### src/rtl/demux2_if.sv
// Bundle of the demux2 input stream, both output streams and the delivery
// counters. The slave view belongs to the demux; the master view belongs to
// whatever produces words and consumes the two ports.
interface demux2_if #(
    parameter int WIDTH = 8
);
    logic [WIDTH-1:0] din;
    logic             din_valid;
    logic             din_ready;
    logic             s1;
    logic [WIDTH-1:0] a_data;
    logic             a_valid;
    logic             a_ready;
    logic [WIDTH-1:0] b_data;
    logic             b_valid;
    logic             b_ready;
    logic [7:0]       a_count;
    logic [7:0]       b_count;

    modport slave (
        input  din, din_valid, s1, a_ready, b_ready,
        output din_ready, a_data, a_valid, b_data, b_valid, a_count, b_count
    );

    modport master (
        output din, din_valid, s1, a_ready, b_ready,
        input  din_ready, a_data, a_valid, b_data, b_valid, a_count, b_count
    );
endinterface

### src/rtl/demux2.sv
// 1-to-2 stream demultiplexer. Each accepted word is routed by s1 into a
// two-entry FIFO in front of port a (s1=0) or port b (s1=1). Index 0 of every
// per-port array is port a, index 1 is port b. Words leave each port in order,
// and a wrapping 8-bit counter per port tallies deliveries.
module demux2 #(
    parameter int WIDTH = 8
) (
    input  logic     clk,
    input  logic     rst_n,
    demux2_if.slave  bus
);
    localparam int DEPTH = 2;

    logic [WIDTH-1:0] mem_q  [2][DEPTH];
    logic [WIDTH-1:0] mem_d  [2][DEPTH];
    logic [1:0]       rd_ptr_q, rd_ptr_d;
    logic [1:0]       wr_ptr_q, wr_ptr_d;
    logic [1:0]       occ_q  [2];
    logic [1:0]       occ_d  [2];
    logic [7:0]       dcnt_q [2];
    logic [7:0]       dcnt_d [2];

    logic [1:0] sel;
    logic [1:0] port_ready;
    logic [1:0] push;
    logic [1:0] pop;
    logic       din_ready_int;
    logic       accept;

    // Readiness looks only at the occupancy of the buffer the current select
    // points at; held low throughout reset so nothing is taken.
    assign din_ready_int = rst_n && (occ_q[bus.s1] != 2'(DEPTH));
    assign accept        = bus.din_valid && din_ready_int;

    assign sel        = {bus.s1, ~bus.s1};
    assign port_ready = {bus.b_ready, bus.a_ready};

    // Next-state for both buffers: write at tail on push, advance head on pop.
    always_comb begin
        mem_d    = mem_q;
        rd_ptr_d = rd_ptr_q;
        wr_ptr_d = wr_ptr_q;
        occ_d    = occ_q;
        dcnt_d   = dcnt_q;
        push     = 2'b00;
        pop      = 2'b00;
        for (int p = 0; p < 2; p++) begin
            push[p] = accept && sel[p];
            pop[p]  = (occ_q[p] != 2'd0) && port_ready[p];
            if (push[p]) begin
                mem_d[p][wr_ptr_q[p]] = bus.din;
                wr_ptr_d[p]           = ~wr_ptr_q[p];
            end
            if (pop[p]) begin
                rd_ptr_d[p] = ~rd_ptr_q[p];
                dcnt_d[p]   = dcnt_q[p] + 8'd1;
            end
            if (push[p] && !pop[p]) begin
                occ_d[p] = occ_q[p] + 2'd1;
            end else if (pop[p] && !push[p]) begin
                occ_d[p] = occ_q[p] - 2'd1;
            end
        end
    end

    // State registers; reset empties both buffers and zeroes the storage so
    // the data outputs read 0 while held in reset.
    always_ff @(posedge clk or negedge rst_n) begin
        if (!rst_n) begin
            for (int p = 0; p < 2; p++) begin
                for (int e = 0; e < DEPTH; e++) begin
                    mem_q[p][e] <= '0;
                end
                occ_q[p]  <= 2'd0;
                dcnt_q[p] <= 8'd0;
            end
            rd_ptr_q <= 2'b00;
            wr_ptr_q <= 2'b00;
        end else begin
            mem_q    <= mem_d;
            rd_ptr_q <= rd_ptr_d;
            wr_ptr_q <= wr_ptr_d;
            occ_q    <= occ_d;
            dcnt_q   <= dcnt_d;
        end
    end

    assign bus.din_ready = din_ready_int;
    assign bus.a_data    = mem_q[0][rd_ptr_q[0]];
    assign bus.a_valid   = (occ_q[0] != 2'd0);
    assign bus.b_data    = mem_q[1][rd_ptr_q[1]];
    assign bus.b_valid   = (occ_q[1] != 2'd0);
    assign bus.a_count   = dcnt_q[0];
    assign bus.b_count   = dcnt_q[1];
endmodule

### src/flat_wrapper.sv
// flat-port wrapper written by rule: the top's interface ports become plain ports
module demux2_flat 
#(
    parameter int WIDTH = 8
)
  (clk, rst_n, bus_din, bus_din_valid, bus_s1, bus_a_ready, bus_b_ready, bus_din_ready, bus_a_data, bus_a_valid, bus_b_data, bus_b_valid, bus_a_count, bus_b_count);
  demux2_if #(.WIDTH(WIDTH)) bus_i ();
  input  logic clk;
  input  logic rst_n;
  input wire logic [$bits(bus_i.din)-1:0] bus_din;
  input wire logic [$bits(bus_i.din_valid)-1:0] bus_din_valid;
  input wire logic [$bits(bus_i.s1)-1:0] bus_s1;
  input wire logic [$bits(bus_i.a_ready)-1:0] bus_a_ready;
  input wire logic [$bits(bus_i.b_ready)-1:0] bus_b_ready;
  output wire logic [$bits(bus_i.din_ready)-1:0] bus_din_ready;
  output wire logic [$bits(bus_i.a_data)-1:0] bus_a_data;
  output wire logic [$bits(bus_i.a_valid)-1:0] bus_a_valid;
  output wire logic [$bits(bus_i.b_data)-1:0] bus_b_data;
  output wire logic [$bits(bus_i.b_valid)-1:0] bus_b_valid;
  output wire logic [$bits(bus_i.a_count)-1:0] bus_a_count;
  output wire logic [$bits(bus_i.b_count)-1:0] bus_b_count;
  assign bus_i.din = bus_din;
  assign bus_i.din_valid = bus_din_valid;
  assign bus_i.s1 = bus_s1;
  assign bus_i.a_ready = bus_a_ready;
  assign bus_i.b_ready = bus_b_ready;
  assign bus_din_ready = bus_i.din_ready;
  assign bus_a_data = bus_i.a_data;
  assign bus_a_valid = bus_i.a_valid;
  assign bus_b_data = bus_i.b_data;
  assign bus_b_valid = bus_i.b_valid;
  assign bus_a_count = bus_i.a_count;
  assign bus_b_count = bus_i.b_count;
  demux2 #(.WIDTH(WIDTH)) u_core (.clk(clk), .rst_n(rst_n), .bus(bus_i));
endmodule
### config.mk
export PLATFORM = ihp-sg13g2
export DESIGN_NAME = demux2_flat
export DESIGN_NICKNAME = d
export VERILOG_FILES = /design/src/rtl/demux2_if.sv /design/src/rtl/demux2.sv /design/src/flat_wrapper.sv
export SDC_FILE = /design/constraint.sdc
export NUM_CORES = 1
export LEC_CHECK = 0
export BUFFER_PORTS_ARGS = -buffer_cell sg13g2_buf_2
export CAP_MARGIN = 0
export CORE_UTILIZATION = 45
export CTS_BUF_LIST = sg13g2_buf_8 sg13g2_buf_16
export DETAILED_ROUTE_END_ITERATION = 10
export PLACE_DENSITY_LB_ADDON = 0.08
export SETUP_SLACK_MARGIN = 0.1
export SLEW_MARGIN = 20
export SYNTH_ARGS = -nofsm -noshare
export SYNTH_HDL_FRONTEND = slang
export SYNTH_SLANG_ARGS = --single-unit
### constraint.sdc
create_clock -name clk -period 1 [get_ports clk]
set_input_delay 0.05 -clock clk [delete_from_list [all_inputs] [get_ports clk]]
set_output_delay 0.05 -clock clk [all_outputs]
set_load 0.05 [all_outputs]
### Word-level counts from Yosys, hierarchy flattened

Cells that the tools add are included.

* memories: 0
* ROM bits: 0
* bits in registers: 56
* logic and storage cells: 75
* bits in writable memories: 0
* output and inout port bits: 35
* bits in latches: 0

* multipliers: 0
* equality and inequality tests: 1
* shift operators: 0
* reductions and logical operators: 20
* $lt $le $gt $ge: 7
* $add $sub $neg: 6
* divide/modulo/power cells: 0
* multiplexer cells: 19
* bitwise logic cells: 10

Operators by type and width (count)
* $mux W8: 8
* $bwmux W16: 2
* $add A8 B1 Y8 const B: 2
* $demux W8 S1: 2
* $mux W2: 7
* $logic_and A1 B1 Y1: 12
* $ge A2 B2 Y1 const B: 5
* $not A1 Y2: 5
* $reduce_bool A2 Y1: 4
* $not A1 Y1: 5
* $add A2 B1 Y2 const B: 2
* $logic_not A1 Y1: 4
* $lt A2 B1 Y1 const B: 2
* $sub A2 B1 Y2 const B: 2
* $ne A2 B2 Y1 const B: 1

### Logic depth before layout (Yosys ltp)

Gate-level depths: netlist of the first run.

* depth after elaboration: 12
* mapped depth: 4
* depth with buffers taken out: 3

### Worst setup path after synthesis of the first run

OpenSTA, ideal clock, no wires.

* path type: register -> register
* from: register u_core.dcnt_q, in the netlist u_core.bus.b_count[0]
* to: register u_core.dcnt_q, in the netlist u_core.bus.b_count[7]
* path slack: 7 ps
* data required time: 871 ps
* data arrival time: 864 ps
* setup time: 129 ps
* cell stages (with the launch flop): 4
* path through: dfrbpq_1 nand3_1 nor4_1 xor2_1

* word-level cells in the longest chain between the ends: 1

Ends and longest elaborated chain
* from (decl): line demux2.sv:20 `logic [7:0] dcnt_q [2];`
* from (signal assigned): line demux2.sv:84 `dcnt_q <= dcnt_d;`
* $add A8 B1 Y8: line demux2.sv:56 `dcnt_d[p] = dcnt_q[p] + 8'd1;`

No other way between the ends.
A chain may end at the register's enable or synchronous reset.

### Worst setup path after layout of the first run

* from: register u_core.occ_q[1] in the netlist's numbering
* to: register u_core.mem_q[6] in the netlist's numbering

* word-level cells in the longest chain between the ends: 7

Ends and longest elaborated chain
* from (decl): line demux2.sv:18 `logic [1:0] occ_q [2];`
* from (signal, indexed assignment): line demux2.sv:74 `occ_q[p] <= 2'd0;`
* from (signal assigned): line demux2.sv:83 `occ_q <= occ_d;`
* $mux W2 (not written as such) (3 in a row): line demux2.sv:32 `assign din_ready_int = rst_n && (occ_q[bus.s1] != 2'(DEPTH));`
* $ne A2 B2 Y1: line demux2.sv:32
* $logic_and A1 B1 Y1: line demux2.sv:32
* $logic_and A1 B1 Y1: line demux2.sv:33 `assign accept = bus.din_valid && din_ready_int;`
* $logic_and A1 B1 Y1: line demux2.sv:48 `push[p] = accept && sel[p];`
* to (signal assigned): line demux2.sv:80 `mem_q <= mem_d;`
* to (decl): line demux2.sv:14 `logic [WIDTH-1:0] mem_q [2][DEPTH];`

No other way between the ends. The select of a mux whose other input is x is not followed.

==> flow_summary.toml, run 1 <==
[cells_and_area]
area_growth_pct = 22.7
num_antenna_cells = 0
drive_gt1_share_pct = 31.7
nets = 296
final_cells = 287

[global_routing]
grt_usage_pct = 5.54
grt_max_degree = 9
grt-ovfl-total = 0
antenna_found_initial = 0
grt_pass1_vias = 1830
grt_first_pass_wirelength_um = 11300

[setup_path]
crit_path_top_delay_cell = "dfrbpq_2"
path_buf_inv = 1
crit_chain = "nor2b_2, nand3b_1, buf_8, mux2_1"
worst_path_largest_cell_delay_ps = 210
start_kind = "flip-flop"
cpLargestDelayFamily = "simple AND/OR/NAND/NOR gates"
crit_type = "flip-flop to flip-flop"
worstPathArrival_ps = 930
required_ps = 1060
worstPathMaxFanout = 8
endpoint_kind = "flip-flop"

[power]
ir_worst_vdd_uv = 8030
p_switching_w = 0.00263
powerDensity_nw_per_um2 = 1560
p_leak_nw = 303
power.share.switching_pct = 30.0
clockPowerShare_pct = 13.9
p_int_w = 0.00615
power_frac_comb_pct = 33.5
pwr-share-seq_pct = 52.6

[die]
fp.dieW_um = 136
start_util_pct = 46.4
io_pins = 49
core_um2 = 9910
rows = 26
die_height_um = 136
tap_cells = 0
dieArea_um2 = 18500

[clock_tree]
cts.hold.buffers_added = 0
path_clk_slew_ps = 30
clk_latency_ps = 170
cts_buffers = 9
cts.sinks = 56
cts-htree-levels = 3
tritoncts = "built"
clock-root-buffer = "buf_8"
cts_buffer_depth = 2

[sta]
drv_slew = 0
rsz0062_at_grt = "true"
fin_crit_ps = 877
finalCritPeriodShare_pct = 87.7
timing.clock.skew_ps = 1.60
worst_pin_slew_ps = 233
fmaxAchievable_mhz = 1140
drv_fanout = 0
final.setup.tns_ps = 0
setup_viol_count_final = 0
final_hold_viol_count = 0
max_slew_margin_pct = 90.7

[detailed_routing]
top_layer = "Metal4"
wl_per_cell_um = 25.3
drt_iter0_markers = 77
wl_metal2_um = 3700
drcViolationCount = 0
wl_metal3_um = 3530
drt-pass1-iter-count = 4
metal4_length_um = 19
vias = 1614
ant_nets = 0
routed_wl_um = 7250
drt-vias-per-instance = 5.62

[place]
gp_congestion = 0.502
place_inst = 262
hpwlAfterDp_um = 5390
portBuffers = 48

[job]
cap_violations = 0

[logic_synthesis]
synth_cell_types = 24
yosys_warnings = 1
ys_seq_area_share_pct = 59.6
synth_nets = 214
synthCells = 200
synth.ff_latch_count = 56
avgSynthCellArea_um2 = 23.0
netlist_area_um2 = 4600

[worst_hold_path]
min_path_type = "primary input to flip-flop"

[run_status]
status = "finished, final reports clean"
==> power groups by stage <==
stage	sequential, W	combinational (W)	clock, W
CTS	0.00462	0.00293	0.00124
global route	0.00471	0.00313	0.00132
detailed placement	0.00464	0.00288	0
global placement	0.00464	0.00287	0
floorplan	0.00490	0.00179	0
finish	0.00462	0.00294	0.00122
==> layout make-up <==
cell class | count | area [um2]
clock buffer | 9 | 212
multi-input combinational | 127 | 1780
fill | 530 | 4260
clock inverter | 7 | 38.1
timing repair buffer | 77 | 787
inverter | 11 | 59.9
sequential | 56 | 2770
==> path summary, 6_finish.rpt <==
path                                                        start                           endpoint  slack (ps)  cells after the start
max in group asynchronous                                   rst_n        u_core.mem_q[4]$_DFFE_PN0P_         320                      4
worst max register to register        u_core.occ_q[1]$_DFFE_PN0P_        u_core.mem_q[6]$_DFFE_PN0P_         120                      4
worst min-delay path                                   bus_din[1]        u_core.mem_q[9]$_DFFE_PN0P_          90                      2
worst max-delay path                  u_core.occ_q[1]$_DFFE_PN0P_        u_core.mem_q[6]$_DFFE_PN0P_         120                      4
worst min register to register  u_core.bus.b_count[7]$_DFFE_PN0P_  u_core.bus.b_count[7]$_DFFE_PN0P_         280                      1
min in group asynchronous                                   rst_n        u_core.occ_q[1]$_DFFE_PN0P_         210                      2
==> per-stage QoR <==
step	total power, W	utilization [%]	hold WS, ps	cell area [um2]	worst slack, ps
3_5_place_dp	0.00753	52.8	267	5230	89.6
2_1_floorplan	0.00668	-	147	4620	98.9
6_report	0.00878	57.0	89.6	5640	123
4_1_cts	0.00880	55.8	79.4	5530	83.7
5_1_grt	0.00917	57.0	76.6	5640	63.2
3_3_place_gp	0.00750	52.8	267	5230	106
==> cells by family after synthesis <==
group                  synth area share (%)
flip-flops                             59.6
multiplexers                           20.2
AND/OR/NAND/NOR                        10.1
XOR/XNOR                               5.68
buffers and inverters                  2.33
AO/OA/AOI/OAI                          2.13
==> sequential cells by signal, indices dropped and copies added (netlist names) <==
| register | cells |
|---|---|
| u_core.mem_q | 32 |
| u_core.bus.a_count | 8 |
| u_core.bus.b_count | 8 |
| u_core.occ_q | 4 |
| u_core.rd_ptr_q | 2 |
| u_core.wr_ptr_q | 2 |
==> cells in the mapped netlist <==
cell | n | area share [%]
a21o_1 | 2 | 0.55
and2_1 | 2 | 0.39
and3_1 | 1 | 0.28
buf_1 | 4 | 0.63
buf_2 | 2 | 0.39
dfrbpq_1 | 56 | 60
inv_1 | 11 | 1.3
mux2_1 | 50 | 20
mux2_2 | 1 | 0.43
nand2_1 | 7 | 1.1
nand2b_1 | 4 | 0.79
nand3_1 | 5 | 0.99
nand3b_1 | 3 | 0.83
nand4_1 | 1 | 0.24
nor2_1 | 6 | 0.95
nor2b_1 | 5 | 0.99
nor3_1 | 5 | 0.99
nor3_2 | 3 | 1.1
nor4_1 | 4 | 0.95
o21ai_1 | 8 | 1.6
or2_1 | 1 | 0.20
or4_1 | 1 | 0.32
xnor2_1 | 9 | 2.8
xor2_1 | 9 | 2.8
==> cells in the final DEF, fill, tap and decap left out, drive strengths merged, types with 4 or more instances in the layout <==
master  Yosys  layout
xor2        9       9
nor2b       5       5
inv        11      18
dfrbpq     56      56
o21ai       8       8
nand2b      4       4
nand3       5       5
buf         6      86
nor2        6       6
mux2       51      51
xnor2       9       9
nor4        4       4
nor3        8       8
nand2       7       7
==> layer usage <==
metal | vias up | track usage, %
Metal1 | 901 | -
Metal2 | 711 | 12.9
Metal3 | 2 | 9.61
Metal4 | 0 | 0
Metal5 | - | 0
==> timing repair <==
action	CTS	global route
setup buffers	3	6
pin swaps	2	5
setup endpoints to repair	20	60
cloned	0	0
resized for setup	3	10
Note: power is estimated with default switching activity, not from simulation.
==> inputs of run 2 (changes only) <==
CORE_ASPECT_RATIO = 0.75   (was not set)
CORE_MARGIN = 20   (was not set)
CTS_CLUSTER_SIZE = 8   (was not set)
==> flow_summary.toml, run 2 (synthesis gave the netlist of run 1 again) <==
[run_status]
status = "finished, final reports clean"

[die]
die_height_um = 128
rows = 22
io_pins = 49
core_um2 = 9660
start_util_pct = 47.6
tap_cells = 0
fp.dieW_um = 157
dieArea_um2 = 20000

[cells_and_area]
num_antenna_cells = 0
largest_reg_flops = 32
final_cells = 295
drive_gt1_share_pct = 30.8
largest-register = "u_core.mem_q"
area_growth_pct = 25.6
layout_common_cells = "mux2_1 (50), dfrbpq_1 (46), buf_2 (37)"
fin_area_um2 = 5780
nets = 304
final_common_cell = "mux2_1"

[clock_tree]
clock-root-buffer = "buf_8"
cts-htree-levels = 3
cts.sinks = 56
tritoncts = "built"
clk_latency_ps = 180
cts.hold.buffers_added = 0
cts_buffer_depth = 2
cts_buffers = 9
path_clk_slew_ps = 30

[global_routing]
antenna_found_initial = 0
use_metal3_pct = 9.41
grt_usage_pct = 5.42
use_metal4_pct = 0
use_metal2_pct = 12.6
grt_first_pass_wirelength_um = 11800
top_usage_layer = "Metal2"
grt-ovfl-total = 0
grt_pass1_vias = 1876
grt_max_degree = 9

[sta]
rsz0062_at_grt = "true"
worst_pin_slew_ps = 215
timing.clock.skew_ps = 2.78
drv_fanout = 0
max_slew_margin_pct = 91.4
finalCritPeriodShare_pct = 90.5
fmaxAchievable_mhz = 1110
fin_crit_ps = 905
setup_viol_count_final = 0
drv_slew = 0
final_hold_viol_count = 0

[setup_path]
worstPathArrival_ps = 950
crit_type = "flip-flop to flip-flop"
ff2ff_path_depth = 4
endpoint_kind = "flip-flop"
crit_path_top_delay_cell = "dfrbpq_2"
worst_path_largest_cell_delay_ps = 200
worstPathMaxFanout = 5
required_ps = 1040
crit_chain = "nand3_1, buf_1, nor3_1, xnor2_1"
r2r_slack_ps = 100
start_kind = "flip-flop"
cp.depth = 4
path_buf_inv = 1
cpLargestDelayFamily = "simple AND/OR/NAND/NOR gates"

[detailed_routing]
drt-vias-per-instance = 5.83
drt_iter0_markers = 68
drcViolationCount = 0
vias = 1719
drt-pass1-iter-count = 4
routed_wl_um = 7760
ant_nets = 0
wl_per_cell_um = 26.3

[worst_hold_path]
whs_path_depth = 2
min_path_type = "primary input to flip-flop"

[place]
place_inst = 266
portBuffers = 48
gp_congestion = 0.492
hpwlAfterDp_um = 5580
place_area_um2 = 5210

[power]
ir_worst_vdd_uv = 24500
p_leak_nw = 284
powerDensity_nw_per_um2 = 1550

[job]
cap_violations = 0
run 2: changes by cell type in the layout (fill, tap and decap cells not counted), sizes merged:
| cell | delta |
|---|---|
| buf | +8 |
run 2: final cells by class:
cell class,instances,area (um2)
fillers,491,3880
flip-flops and latches,56,2760
multi-input cells,127,1790
repair buffers,85,922
clock buffers,9,212
inverters,11,59.9
clock inverters,7,38.1
run 2: path summary, 6_finish.rpt:
check,startpoint,endpoint
min,bus_din[2],u_core.mem_q[2]$_DFFE_PN0P_
max,u_core.bus.b_count[2]$_DFFE_PN0P_,u_core.bus.b_count[5]$_DFFE_PN0P_
max reg2reg,u_core.bus.b_count[2]$_DFFE_PN0P_,u_core.bus.b_count[5]$_DFFE_PN0P_
max in group asynchronous,rst_n,u_core.occ_q[1]$_DFFE_PN0P_
min reg2reg,u_core.bus.b_count[7]$_DFFE_PN0P_,u_core.bus.b_count[7]$_DFFE_PN0P_
min in group asynchronous,rst_n,u_core.mem_q[28]$_DFFE_PN0P_
run 2: what timing repair did:
item / 4_1_cts / 5_1_grt
endpoints found under the setup margin: 36 / 48
setup buffers: 4 / 9
pin swaps: 0 / 6
resized for setup: 23 / 15
run 2: power by group:
| part | switching (W) | internal, W | total (W) |
|---|---|---|---|
| sequential | 0.000360 | 0.00422 | 0.00458 |
| clock | 0.000540 | 0.000684 | 0.00122 |
| combinational | 0.00177 | 0.00140 | 0.00317 |
run 2: worst register-to-register path, stage delays in order, from the launching register on:
cell and delay, ps:
dfrbpq_2 200, nand3_1 190, buf_1 120, nor3_1 150
xnor2_1 130
run 2: metal layers:
layer,up-vias,wire [um]
Metal1,923,-
Metal2,788,4150
Metal3,8,3580
Metal4,0,26
Metal5,-,0
run 2: metrics by stage:
stage	hold WS (ps)	total power, W	TNS (ps)	setup slack (ps)	util [%]
floorplan	147	0.00668	0	98.9	-
global placement	265	0.00749	-279	-36.5	54.0
detailed placement	269	0.00750	-458	-61.6	54.0
CTS	76.4	0.00892	0	86.0	58.2
global route	71.8	0.00933	0	39.1	59.8
finish	86.9	0.00898	0	95.4	59.8
